### src/rtl/mem_access_unit.sv
// mem_access_unit: MEM-stage load/store unit that drives a req/ack data bus and stalls the pipeline front.
// Optional build macro MEM_ALIGN_CHECK_EN enables misaligned half/word detection (addr_err).
//
// state | meaning
// IDLE  | waiting for a load/store at the EX/MEM outputs
// REQ   | bus_req asserted, waiting for bus_ack or timeout
// DONE  | rdata/bus_err valid for one cycle; pipeline advances
module mem_access_unit #(
   parameter int TIMEOUT_CYCLES = 16
) (
   input  logic        clk,
   input  logic        rst_n,
   input  logic        mem_rd,
   input  logic        mem_wr,
   input  logic [1:0]  mem_size,
   input  logic        mem_sign,
   input  logic [31:0] addr,
   input  logic [31:0] wdata,
   output logic        stall,
   output logic [31:0] rdata,
   output logic        addr_err,
   output logic        bus_err,
   output logic        bus_req,
   output logic        bus_we,
   output logic [31:0] bus_addr,
   output logic [3:0]  bus_be,
   output logic [31:0] bus_wdata,
   input  logic        bus_ack,
   input  logic [31:0] bus_rdata
);

   typedef enum logic [1:0] {
      IDLE = 2'd0,
      REQ  = 2'd1,
      DONE = 2'd2
   } state_t;

   // Down-counter preload: terminal count 0 is reached in REQ cycle TIMEOUT_CYCLES.
   localparam logic [7:0] TC_LOAD = 8'(TIMEOUT_CYCLES - 1);

   state_t      state_q, state_d;
   logic [7:0]  cnt_q, cnt_d;
   logic        bus_req_q, bus_req_d;
   logic        bus_we_q, bus_we_d;
   logic [31:0] bus_addr_q, bus_addr_d;
   logic [3:0]  bus_be_q, bus_be_d;
   logic [31:0] bus_wdata_q, bus_wdata_d;
   logic [31:0] rdata_q, rdata_d;
   logic        bus_err_q, bus_err_d;
   logic [1:0]  ld_size_q, ld_size_d;
   logic        ld_sign_q, ld_sign_d;
   logic [1:0]  ld_lane_q, ld_lane_d;

   logic        misaligned;
   logic        req;
   logic [3:0]  be_calc;
   logic [31:0] wdata_calc;
   logic [7:0]  ld_byte;
   logic [15:0] ld_half;
   logic [31:0] ld_ext;

`ifdef MEM_ALIGN_CHECK_EN
   always_comb begin
      misaligned = 1'b0;
      if (mem_size == 2'b01)
         misaligned = addr[0];
      else if (mem_size[1])
         misaligned = (addr[1:0] != 2'b00);
   end
`else
   assign misaligned = 1'b0;
`endif

   assign req      = (mem_rd | mem_wr) & ~misaligned;
   assign addr_err = (state_q == IDLE) & (mem_rd | mem_wr) & misaligned;
   assign stall    = ((state_q == IDLE) & req) | (state_q == REQ);

   always_comb begin
      be_calc    = 4'b1111;
      wdata_calc = wdata;
      case (mem_size)
         2'b00: begin
            be_calc    = 4'b0001 << addr[1:0];
            wdata_calc = {4{wdata[7:0]}};
         end
         2'b01: begin
            be_calc    = addr[1] ? 4'b1100 : 4'b0011;
            wdata_calc = {2{wdata[15:0]}};
         end
         default: begin
            be_calc    = 4'b1111;
            wdata_calc = wdata;
         end
      endcase
   end

   always_comb begin
      ld_byte = bus_rdata[7:0];
      case (ld_lane_q)
         2'd0:    ld_byte = bus_rdata[7:0];
         2'd1:    ld_byte = bus_rdata[15:8];
         2'd2:    ld_byte = bus_rdata[23:16];
         default: ld_byte = bus_rdata[31:24];
      endcase
      ld_half = ld_lane_q[1] ? bus_rdata[31:16] : bus_rdata[15:0];
      case (ld_size_q)
         2'b00:   ld_ext = {{24{ld_sign_q & ld_byte[7]}}, ld_byte};
         2'b01:   ld_ext = {{16{ld_sign_q & ld_half[15]}}, ld_half};
         default: ld_ext = bus_rdata;
      endcase
   end

   always_comb begin
      state_d     = state_q;
      cnt_d       = cnt_q;
      bus_req_d   = bus_req_q;
      bus_we_d    = bus_we_q;
      bus_addr_d  = bus_addr_q;
      bus_be_d    = bus_be_q;
      bus_wdata_d = bus_wdata_q;
      rdata_d     = rdata_q;
      bus_err_d   = bus_err_q;
      ld_size_d   = ld_size_q;
      ld_sign_d   = ld_sign_q;
      ld_lane_d   = ld_lane_q;
      case (state_q)
         IDLE: begin
            if (req) begin
               state_d     = REQ;
               cnt_d       = TC_LOAD;
               bus_req_d   = 1'b1;
               bus_we_d    = mem_wr;
               bus_addr_d  = {addr[31:2], 2'b00};
               bus_be_d    = be_calc;
               bus_wdata_d = wdata_calc;
               ld_size_d   = mem_size;
               ld_sign_d   = mem_sign;
               ld_lane_d   = addr[1:0];
            end
         end
         REQ: begin
            // An ack on the terminal-count cycle still completes normally.
            if (bus_ack) begin
               state_d   = DONE;
               bus_req_d = 1'b0;
               rdata_d   = bus_we_q ? 32'd0 : ld_ext;
            end else if (cnt_q == 8'd0) begin
               state_d   = DONE;
               bus_req_d = 1'b0;
               rdata_d   = 32'd0;
               bus_err_d = 1'b1;
            end else begin
               cnt_d = cnt_q - 8'd1;
            end
         end
         DONE: begin
            state_d   = IDLE;
            rdata_d   = 32'd0;
            bus_err_d = 1'b0;
         end
         default: state_d = IDLE;
      endcase
   end

   always_ff @(posedge clk or negedge rst_n) begin
      if (!rst_n) begin
         state_q     <= IDLE;
         cnt_q       <= 8'd0;
         bus_req_q   <= 1'b0;
         bus_we_q    <= 1'b0;
         bus_addr_q  <= 32'd0;
         bus_be_q    <= 4'd0;
         bus_wdata_q <= 32'd0;
         rdata_q     <= 32'd0;
         bus_err_q   <= 1'b0;
         ld_size_q   <= 2'd0;
         ld_sign_q   <= 1'b0;
         ld_lane_q   <= 2'd0;
      end else begin
         state_q     <= state_d;
         cnt_q       <= cnt_d;
         bus_req_q   <= bus_req_d;
         bus_we_q    <= bus_we_d;
         bus_addr_q  <= bus_addr_d;
         bus_be_q    <= bus_be_d;
         bus_wdata_q <= bus_wdata_d;
         rdata_q     <= rdata_d;
         bus_err_q   <= bus_err_d;
         ld_size_q   <= ld_size_d;
         ld_sign_q   <= ld_sign_d;
         ld_lane_q   <= ld_lane_d;
      end
   end

   assign bus_req   = bus_req_q;
   assign bus_we    = bus_we_q;
   assign bus_addr  = bus_addr_q;
   assign bus_be    = bus_be_q;
   assign bus_wdata = bus_wdata_q;
   assign rdata     = rdata_q;
   assign bus_err   = bus_err_q;

endmodule
### config.mk
export PLATFORM = ihp-sg13g2
export DESIGN_NAME = mem_access_unit
export DESIGN_NICKNAME = d
export VERILOG_FILES = /design/src/rtl/mem_access_unit.sv
export SDC_FILE = /design/constraint.sdc
export NUM_CORES = 1
export LEC_CHECK = 0
export ABC_AREA = 0
export BUFFER_PORTS_ARGS = -buffer_cell sg13g2_buf_2
export CORE_MARGIN = 35
export CORE_UTILIZATION = 47
export CTS_CLUSTER_DIAMETER = 50
export DETAILED_ROUTE_END_ITERATION = 6
export GPL_TIMING_DRIVEN = 0
export PLACE_DENSITY = 0.81
export SETUP_SLACK_MARGIN = 0.2
export SLEW_MARGIN = 10
export SYNTH_ARGS = -nofsm -noshare
export SYNTH_HDL_FRONTEND = slang
export SYNTH_SLANG_ARGS = --single-unit
### constraint.sdc
create_clock -name clk -period 1 [get_ports clk]
set_clock_uncertainty 0.1 [all_clocks]
set_input_delay 0.05 -clock clk [delete_from_list [all_inputs] [get_ports clk]]
set_output_delay 0.05 -clock clk [all_outputs]
set_load 0.005 [all_outputs]
==> impl_summary.txt, run 1 <==
----------------------------------------------------
[Detailed routing]
  Pre-Repair DR Iteration Count ... 5
  Antenna violation net count after detailed routing ... 0
  Via total after detailed routing ... 8239
  Number of remaining DRC errors ... 0
  Aggregate routed wire length ... 54000 um
  Drt via density ... 7.30
  Average wire per cell in the routed design ... 47.8 um
  Violation count after the first detailed-routing iteration ... 1195

[Floorplanning]
  Cell row count ... 38
  Top Ports ... 209
  Die Area ... 48100 um2
  Area of the placeable core ... 21400 um2
  Horizontal die dimension ... 219 um
  Y dimension of the die ... 219 um
  Initial Util ... 48.9%
  Number of tap instances ... 0

[STA]
  RSZ-0062 raised after global routing ... true
  Transition at the pin with the smallest max-transition slack ... 381 ps
  Finish-stage setup viols ... 117
  Relative slew margins ... 84.8%
  Achievable frequency ... 0.668 GHz
  Final period util ... 150%
  Final worst slack ... -498 ps
  Number of hold-slack violations in the final timing report ... 0
  Pins Over Slew Limit ... 0
  Time the final worst path needs with I/O delays and setup ... 1500 ps
  Sum of negative setup slack ... -38850 ps
  Worst hold margin ... 61.2 ps
  Number of max-fanout violations in the final report ... 1

[Setup path]
  Maximum fanout count along the critical path ... 5
  Most common cell type on the critical path ... sg13g2_o21ai_1
  Kind of cell adding the most delay to the critical path ... compound AO/OA/AOI/OAI gates
  CP Data Required Time ... 1130 ps
  Setup CP Type ... flip-flop to flip-flop
  Max stage delay cell, worst path ... sg13g2_dfrbpq_1
  Highest cell delay on the worst timing path ... 250 ps
  Critical Path Sink Type ... flip-flop
  Crit path buffers/inverters ... 4
  Kind of start point of the critical path ... flip-flop
  Cells along the critical path ... nor4_2 > a221oi_1 > buf_4 > buf_8 > buf_16 > buf_1 > o21ai_1 > o21ai_1
  Crit path arrival time ... 1630 ps

[Finish]
  # fillers ... 330
  Number of standard cells in the layout, taps in and fillers out ... 1128
  Total inserted antenna cells ... 0
  Multi-input combinational cell area ... 4400 um2
  Net count of the finished layout ... 1221
  Post-Layout Inst Area ... 20200 um2
  Layout cell share with drive strength beyond 1 ... 44.7%
  Area taken by flip-flops and latches ... 5830 um2
  Final Util ... 94.1%
  Layout-stage area growth over the synthesis result ... 92.6%

[Global route]
  Number of antenna violations at the first check in global routing ... 0
  Grt ovf ... 0
  Maximum number of pins on one net before global-route repair ... 17
  Global-route wire length before repair ... 60000 um
  Total global routing track utilization ... 11.3%
  Vias in the first global route ... 6931

[Synth]
  Synth Cell Area ... 10500 um2
  Synthesized flop and latch total ... 116
  Largest area contributor in the netlist ... sg13g2_dfrbpq_1
  Cell count after synthesis ... 546
  Top_reg_cell synth ... sg13g2_dfrbpq_1
  Share of the yosys chip area belonging to registers ... 54.2%
  Avg Synthesized Cell Area ... 19.2 um2
  Synth unique cells ... 36
  Most frequent cells after synthesis ... 116 x sg13g2_dfrbpq_1, 80 x sg13g2_o21ai_1, 62 x sg13g2_mux2_1
  Warnings, synthesis ... 1
  Leading cell types by total area after synthesis ... sg13g2_dfrbpq_1 54%, sg13g2_mux2_1 11%, sg13g2_o21ai_1 6.9%, sg13g2_a21oi_1 4.2%, sg13g2_nor2b_1 3.0%
  Fraction of synthesized cell area taken by the top area cell type ... 54.2%
  Cell with the most instances after synthesis ... sg13g2_dfrbpq_1

[Status]
  Outcome ... complete, but fails checks
  Violated checks ... max-fanout violations, negative setup slack

[Power]
  Peak supply drop ... 21800 uV
  Total power divided by cell area ... 1520 nW/um2
  Leakage ... 410 nW
  Final total power ... 30.6 mW

[Place]
  DP Cell Count ... 808
  DP Worst Slack ... -998 ps
  Standard cell area after detailed placement ... 13100 um2
  Detailed-placement wirelength estimate ... 25300 um
  Final weighted congestion of routability-driven global placement ... 0.611
  Buffers added on ports ... 205

[Clock network]
  Clock-pin slew reported for the worst setup and hold paths after clock tree synthesis ... 30 ps
  Bufs on Longest Clock Path ... 3
  CTS tree ... done
  Root cell of the clock tree ... sg13g2_buf_8
  # clock sinks ... 116
  H-tree lvl count ... 5
  Cts bufs inserted ... 49
  Insertion delay to the later sink of the worst-skew pair ... 370 ps

[Min path]
  Min-delay worst type ... primary input to flip-flop

[Flow run]
  Max cap viols ... 0

----------------------------------------------------
[path summary, 6_finish.rpt]
kind / to / slack [ps] / depth (start not counted) / start
min in group asynchronous: bus_addr[20]$_DFFE_PN0P_ / 130 / 3 / rst_n
max in group asynchronous: rdata[21]$_DFFE_PN0P_ / 210 / 4 / rst_n
min: bus_wdata[8]$_DFFE_PN0P_ / 60 / 5 / mem_size[1]
min reg2reg: cnt_q[7]$_DFFE_PN0P_ / 230 / 2 / cnt_q[7]$_DFFE_PN0P_
max reg2reg: rdata[24]$_DFFE_PN0P_ / -500 / 8 / cnt_q[4]$_DFFE_PN0P_
max: rdata[24]$_DFFE_PN0P_ / -500 / 8 / cnt_q[4]$_DFFE_PN0P_
[worst register-to-register path, stage delays in order (launching register included)]
cell and delay [ps]:
sg13g2_dfrbpq_1 250, sg13g2_nor4_2 210, sg13g2_a221oi_1 160, sg13g2_buf_4 130, sg13g2_buf_8 90, sg13g2_buf_16 80, sg13g2_buf_1 100, sg13g2_o21ai_1 150
sg13g2_o21ai_1 110
[sequential cells by signal, summed over array words and instances (netlist names), 2 cells and up]
signal,count
bus_addr,30
bus_be,4
bus_wdata,32
cnt_q,8
ld_lane_q,2
ld_size_q,2
rdata,32
state_q,2
[routing by layer]
layer | vias to the layer above | track usage (%) | routed length, um
Metal3 | 919 | 16.3 | 20300
Metal1 | 3198 | - | -
Metal4 | 23 | 1.32 | 8220
Metal5 | - | 0 | 152
Metal2 | 4099 | 29.2 | 25300
[cell usage in the layout (no fill, tap or decap), types with 4 or more instances in the layout]
master                netlist  routed
sg13g2_or2_1                4       4
sg13g2_nor2b_1             35      33
sg13g2_inv_1               10      20
sg13g2_a21o_1              11      11
sg13g2_a221oi_1            11      11
sg13g2_a21oi_2              1      21
sg13g2_nor3_2               3       7
sg13g2_a21oi_1             49      29
sg13g2_mux2_1              62      62
sg13g2_nor2_2               0      23
sg13g2_nand2b_1             5       5
sg13g2_buf_4               10       9
sg13g2_mux2_2               4       4
sg13g2_buf_2               14     163
sg13g2_nand3_1             22      22
sg13g2_buf_8                5     133
sg13g2_buf_1               21     162
sg13g2_dfrbpq_2             0      82
sg13g2_buf_16               1      48
sg13g2_o21ai_1             80      80
sg13g2_dfrbpq_1           116      34
sg13g2_nand2_1             16      13
sg13g2_dlygate4sd3_1        0     104
sg13g2_a22oi_1             17      17
[final cells by class]
class / instances / share of cell area, %
Sequential cell: 116 / 28.9
Clock inverter: 12 / 0.324
Multi-Input combinational cell: 368 / 21.8
Tie cell: 3 / 0.108
Inverter: 10 / 0.342
Timing Repair Buffer: 518 / 36.0
Clock buffer: 50 / 7.49
Buffer: 51 / 5.02
[report_power, final]
part | total (mW) | switching [mW] | internal [mW]
registers | 10.7 | 1.33 | 9.38
logic | 12.9 | 5.23 | 7.71
clock network | 6.95 | 2.16 | 4.79
total | 30.6 | 8.72 | 21.9
[what timing repair did]
action | CTS | global route
hold endpoints to repair | 111 | 0
pin swaps | 20 | 24
gates resized for setup | 177 | 163
endpoints found under the setup margin | 195 | 219
hold buffers | 104 | 0
setup buffers | 75 | 77
[logic make-up after synthesis]
logic type | synth area share (%)
xor gates and xnor gates | 0.138
buffers and inverters | 6.13
DFF | 54.2
other | 0.0692
muxes | 12.2
AOI/OAI and AO/OA | 15.9
and+or+nand+nor | 11.3
Power figures use the tool's default switching activity.
==> run 2, diff against run 1 <==
Settings changed: SKIP_LAST_GASP from default to 1.
==> impl_summary.txt, run 2 (synthesis gave the netlist of run 1 again) <==
----------------------------------------------------
[Status]
  Outcome ... complete, but fails checks
  Violated checks ... max-fanout violations, negative setup slack

[Setup path]
  Cells along the critical path ... buf_1 > nor2_1 > mux4_1 > buf_8 > buf_16 > buf_16 > a22oi_1 > o21ai_1
  Worst reg-to-reg path cell count ... 8
  CP Data Required Time ... 1120 ps
  Critical Path Sink Type ... flip-flop
  Kind of start point of the critical path ... flip-flop
  Most common cell type on the critical path ... sg13g2_buf_16
  Highest cell delay on the worst timing path ... 220 ps
  Max stage delay cell, worst path ... sg13g2_mux4_1
  Maximum fanout count along the critical path ... 8
  Setup CP Type ... flip-flop to flip-flop
  Crit path arrival time ... 1570 ps

[Finish]
  Highest-count cells in the layout ignoring fill and taps ... 165 x sg13g2_buf_2, 165 x sg13g2_buf_1, 128 x sg13g2_buf_8
  Total inserted antenna cells ... 0
  Post-Layout Inst Area ... 20200 um2
  Number of standard cells in the layout, taps in and fillers out ... 1131
  Layout-stage area growth over the synthesis result ... 92.7%
  Net count of the finished layout ... 1224
  Layout cell share with drive strength beyond 1 ... 44.0%

[STA]
  Pins Over Slew Limit ... 0
  Transition at the pin with the smallest max-transition slack ... 333 ps
  Achievable frequency ... 0.687 GHz
  Sum of negative setup slack ... -36230 ps
  Worst hold margin ... 50.8 ps
  Final worst slack ... -456 ps
  Relative slew margins ... 86.7%
  Final period util ... 146%
  Finish-stage setup viols ... 116
  Time the final worst path needs with I/O delays and setup ... 1460 ps
  RSZ-0062 raised after global routing ... true
  Number of max-fanout violations in the final report ... 1
  Number of hold-slack violations in the final timing report ... 0

[Floorplanning]
  Area of the placeable core ... 21400 um2
  Initial Util ... 48.9%
  Number of tap instances ... 0
  Top Ports ... 209
  Horizontal die dimension ... 219 um
  Y dimension of the die ... 219 um
  Cell row count ... 38
  Die Area ... 48100 um2

[Clock network]
  Cts bufs inserted ... 49
  Insertion delay to the later sink of the worst-skew pair ... 370 ps
  CTS tree ... done
  H-tree lvl count ... 5
  # clock sinks ... 116
  Bufs on Longest Clock Path ... 3
  Root cell of the clock tree ... sg13g2_buf_8
  Clock-pin slew reported for the worst setup and hold paths after clock tree synthesis ... 30 ps

[Place]
  Standard cell area after detailed placement ... 13100 um2
  Detailed-placement wirelength estimate ... 25300 um
  Buffers added on ports ... 205
  Final weighted congestion of routability-driven global placement ... 0.611
  DP Cell Count ... 808

[Power]
  Total power divided by cell area ... 1520 nW/um2
  Peak supply drop ... 21600 uV
  Leakage ... 405 nW

[Detailed routing]
  Pre-Repair DR Iteration Count ... 5
  Metal4 wire len ... 8370 um
  Number of remaining DRC errors ... 0
  Drt via density ... 7.25
  Aggregate routed wire length ... 54200 um
  Max Used Layer ... Metal5
  Antenna violation net count after detailed routing ... 0
  Average wire per cell in the routed design ... 47.9 um
  Via total after detailed routing ... 8198
  Metal3 layer wire length in the routed design ... 19900 um
  DRT Metal2 WL ... 25700 um
  Violation count after the first detailed-routing iteration ... 1056

[Global route]
  Total global routing track utilization ... 11.6%
  Number of antenna violations at the first check in global routing ... 0
  Vias in the first global route ... 6854
  Grt ovf ... 0
  Global-route wire length before repair ... 60800 um
  Maximum number of pins on one net before global-route repair ... 17

[Min path]
  Min-delay worst type ... primary input to flip-flop
  Worst hold path stage count ... 4

[Flow run]
  Max cap viols ... 0

----------------------------------------------------
## run 2: cell count changes in the layout (fill, tap and decap cells not counted), sizes merged
cell / change
buf: +3
## run 2: metal layers
metal	global-route usage, %	up-vias
Metal1	-	3207
Metal4	1.82	28
Metal2	30.3	4043
Metal3	15.8	920
Metal5	0	-
## run 2: area by class of cell
| cell class | instances | area [um2] |
|---|---|---|
| Tie cell | 3 | 21.8 |
| Buffer | 51 | 1030 |
| Inverter | 10 | 68.9 |
| Clock buffer | 50 | 1510 |
| Clock inverter | 12 | 65.3 |
| Timing Repair Buffer | 521 | 7280 |
| Sequential cell | 116 | 5830 |
| Fill cell | 357 | 1250 |
| Multi-Input combinational cell | 368 | 4390 |
## run 2: repair_timing
item | 4_1_cts | 5_1_grt
gates resized for setup | 171 | 160
hold buffers | 104 | 0
cloned | 0 | 0
setup buffers | 75 | 80
hold endpoints to repair | 111 | 0
setup endpoints to repair | 195 | 225
pin swaps | 20 | 34
## run 2: per-stage QoR
| stage | power [mW] | util, % | setup slack (ps) |
|---|---|---|---|
| floorplan | 13.4 | - | -53.5 |
| global placement | 16.1 | 59.2 | -769 |
| detailed placement | 16.6 | 61.1 | -998 |
| CTS | 25.7 | 84.6 | -222 |
| global route | 31.3 | 94.2 | -504 |
| finish | 30.6 | 94.2 | -456 |
## run 2: worst max-delay path: cells and delay by family, from the launching register on
| kind | cells | cell delay, ps |
|---|---|---|
| buffers and inverters | 4 | 410 |
| AOI/OAI and AO/OA | 2 | 260 |
| muxes | 1 | 220 |
| DFF | 1 | 170 |
| and+or+nand+nor | 1 | 150 |
## run 2: path summary, 6_finish.rpt
path                                            from                        end  slack (ps)
setup / recovery            ld_size_q[0]$_DFFE_PN0P_      rdata[16]$_DFFE_PN0P_        -460
hold / removal                           mem_size[1]  bus_wdata[15]$_DFFE_PN0P_          50
setup reg to reg            ld_size_q[0]$_DFFE_PN0P_      rdata[16]$_DFFE_PN0P_        -460
hold reg to reg            bus_wdata[15]$_DFFE_PN0P_  bus_wdata[15]$_DFFE_PN0P_         220
max in group asynchronous                      rst_n       rdata[8]$_DFFE_PN0P_         210
min in group asynchronous                      rst_n   bus_addr[20]$_DFFE_PN0P_         130
## run 2: power by group
| part | switching [mW] | total (mW) | internal [mW] |
|---|---|---|---|
| combinational | 5.26 | 12.9 | 7.69 |
| sequential | 1.29 | 10.7 | 9.36 |
| clock | 2.24 | 7.02 | 4.79 |
==> run 3, diff against run 2 <==
Settings changed: CORE_ASPECT_RATIO from default to 1.1, PLACE_DENSITY 0.81 to 0.78.
==> impl_summary.txt, run 3 (synthesis gave the netlist of run 1 again) <==
----------------------------------------------------
[Status]
  Outcome ... complete, but fails checks
  Violated checks ... max-fanout violations, negative setup slack

[Setup path]
  FF-to-FF Start ... ld_size_q[1]$_DFFE_PN0P_
  Crit path launch ... ld_size_q[1]$_DFFE_PN0P_
  Crit path arrival time ... 1610 ps
  Kind of start point of the critical path ... flip-flop
  Maximum fanout count along the critical path ... 8
  Setup CP Type ... flip-flop to flip-flop
  CP Data Required Time ... 1130 ps
  Critical Path Sink Type ... flip-flop

[Global route]
  Total global routing track utilization ... 11.0%
  Global-route wire length before repair ... 58600 um
  Number of antenna violations at the first check in global routing ... 1
  Vias in the first global route ... 6928
  Maximum number of pins on one net before global-route repair ... 17
  Grt ovf ... 0

[STA]
  Final period util ... 148%
  Finish-stage setup viols ... 116
  Relative slew margins ... 84.8%
  Worst hold margin ... 75.3 ps
  Number of hold-slack violations in the final timing report ... 0
  Pins Over Slew Limit ... 0
  Number of max-fanout violations in the final report ... 1
  Time the final worst path needs with I/O delays and setup ... 1480 ps
  Final worst slack ... -484 ps
  RSZ-0062 raised after global routing ... true
  Achievable frequency ... 0.674 GHz
  Transition at the pin with the smallest max-transition slack ... 382 ps

[Clock network]
  Root cell of the clock tree ... sg13g2_buf_8
  Bufs on Longest Clock Path ... 3
  CTS tree ... done
  # clock sinks ... 116
  Cts bufs inserted ... 49
  H-tree lvl count ... 5
  Clock-pin slew reported for the worst setup and hold paths after clock tree synthesis ... 30 ps
  Insertion delay to the later sink of the worst-skew pair ... 370 ps

[Floorplanning]
  Initial Util ... 48.8%
  Top Ports ... 209
  Number of tap instances ... 0
  Die Area ... 48100 um2
  Cell row count ... 40
  Horizontal die dimension ... 212 um
  Area of the placeable core ... 21500 um2
  Y dimension of the die ... 227 um

[Place]
  Detailed-placement wirelength estimate ... 25500 um
  Buffers added on ports ... 205
  DP Cell Count ... 807
  Final weighted congestion of routability-driven global placement ... 0.598

[Finish]
  Layout-stage area growth over the synthesis result ... 90.6%
  Highest-count cells in the layout ignoring fill and taps ... 173 x sg13g2_buf_2, 171 x sg13g2_buf_1, 118 x sg13g2_buf_8
  Net count of the finished layout ... 1227
  Most common library cell in the layout ignoring fill and taps ... sg13g2_buf_2
  Number of standard cells in the layout, taps in and fillers out ... 1134
  Layout cell share with drive strength beyond 1 ... 43.3%

[Detailed routing]
  Violation count after the first detailed-routing iteration ... 1057
  Via total after detailed routing ... 8393
  Aggregate routed wire length ... 56500 um
  Average wire per cell in the routed design ... 49.9 um
  Pre-Repair DR Iteration Count ... 5
  Drt via density ... 7.40
  Number of remaining DRC errors ... 0
  Antenna violation net count after detailed routing ... 0

[Power]
  Clk network pwr share ... 23.3%
  Switching Share ... 29.4%
  Leakage ... 410 nW
  Peak supply drop ... 53000 uV
  Net Sw Power ... 8.96 mW
  Internal Dissipation ... 21.5 mW
  Total power divided by cell area ... 1520 nW/um2
  Logic gate share of total power ... 41.6%
  Flop pwr share ... 35.1%
  Final total power ... 30.4 mW

[Flow run]
  Max cap viols ... 0

[Min path]
  Worst min-delay path startpoint ... bus_rdata[12]
  Min-delay worst type ... primary input to flip-flop

----------------------------------------------------
-- run 3: changes by cell type in the layout (fill, tap and decap cells not counted), sizes merged --
cell         previous run  this run
antennanp               0         1
dlygate4sd3           104       103
buf                   518       521
-- run 3: worst paths after layout --
path	to	slack, ps	depth (start not counted)
worst max-delay path	rdata[14]$_DFFE_PN0P_	-480	7
min in group asynchronous	bus_wdata[20]$_DFFE_PN0P_	100	2
worst min-delay path	rdata[12]$_DFFE_PN0P_	80	5
worst min register to register	rdata[20]$_DFFE_PN0P_	210	2
max in group asynchronous	bus_addr[12]$_DFFE_PN0P_	210	4
worst max register to register	rdata[14]$_DFFE_PN0P_	-480	7
-- run 3: what timing repair did --
action	CTS	global route
gates resized for setup	159	153
endpoints found under the setup margin	195	224
pin swaps	17	22
hold endpoints to repair	114	1
hold buffers	102	1
setup buffers	80	80
-- run 3: metal layers --
metal | share of wire, % | vias to the layer above | track usage, % | routed length, um
Metal5 | 0.35 | - | 0 | 196
Metal4 | 17 | 36 | 1.67 | 9710
Metal3 | 37 | 1022 | 15.8 | 21200
Metal2 | 45 | 4123 | 27.8 | 25500
Metal1 | - | 3212 | - | -
-- run 3: final cells by class --
class                      instances  area (um2)
tie                                3        21.8
clock buffer                      49        1500
clock inverter                    12        65.3
timing repair buffer             524        7130
multi-input combinational        368        4390
fill                             386        1500
inverter                          10        67.1
sequential                       116        5820
buffer                            51         976
antenna                            1        5.44
-- run 3: metrics by stage --
stage	area, um2	util, %	TNS [ps]	worst slack, ps
finish	20000	93.0	-33280	-484
global route	20000	93.0	-37820	-561
CTS	18200	84.5	-21370	-236
detailed placement	13100	60.9	-64580	-956
global placement	12700	59.1	-99190	-772
floorplan	10800	-	-2680	-53.5
-- run 3: power groups by stage --
| stage | combinational [mW] | clock, mW | sequential (mW) |
|---|---|---|---|
| 5_1_grt | 13.1 | 7.24 | 10.8 |
| 6_report | 12.7 | 7.10 | 10.7 |
| 4_1_cts | 9.12 | 6.66 | 9.93 |
| 2_1_floorplan | 3.61 | 0 | 9.81 |
| 3_3_place_gp | 6.26 | 0 | 9.86 |
| 3_5_place_dp | 6.67 | 0 | 9.90 |
-- run 3: critical path, stage by stage, from the launching register on --
cell and delay, ps:
sg13g2_dfrbpq_1 180, sg13g2_buf_2 120, sg13g2_buf_2 120, sg13g2_buf_4 110
sg13g2_buf_2 100, sg13g2_buf_4 100, sg13g2_a221oi_1 330, sg13g2_o21ai_1 170
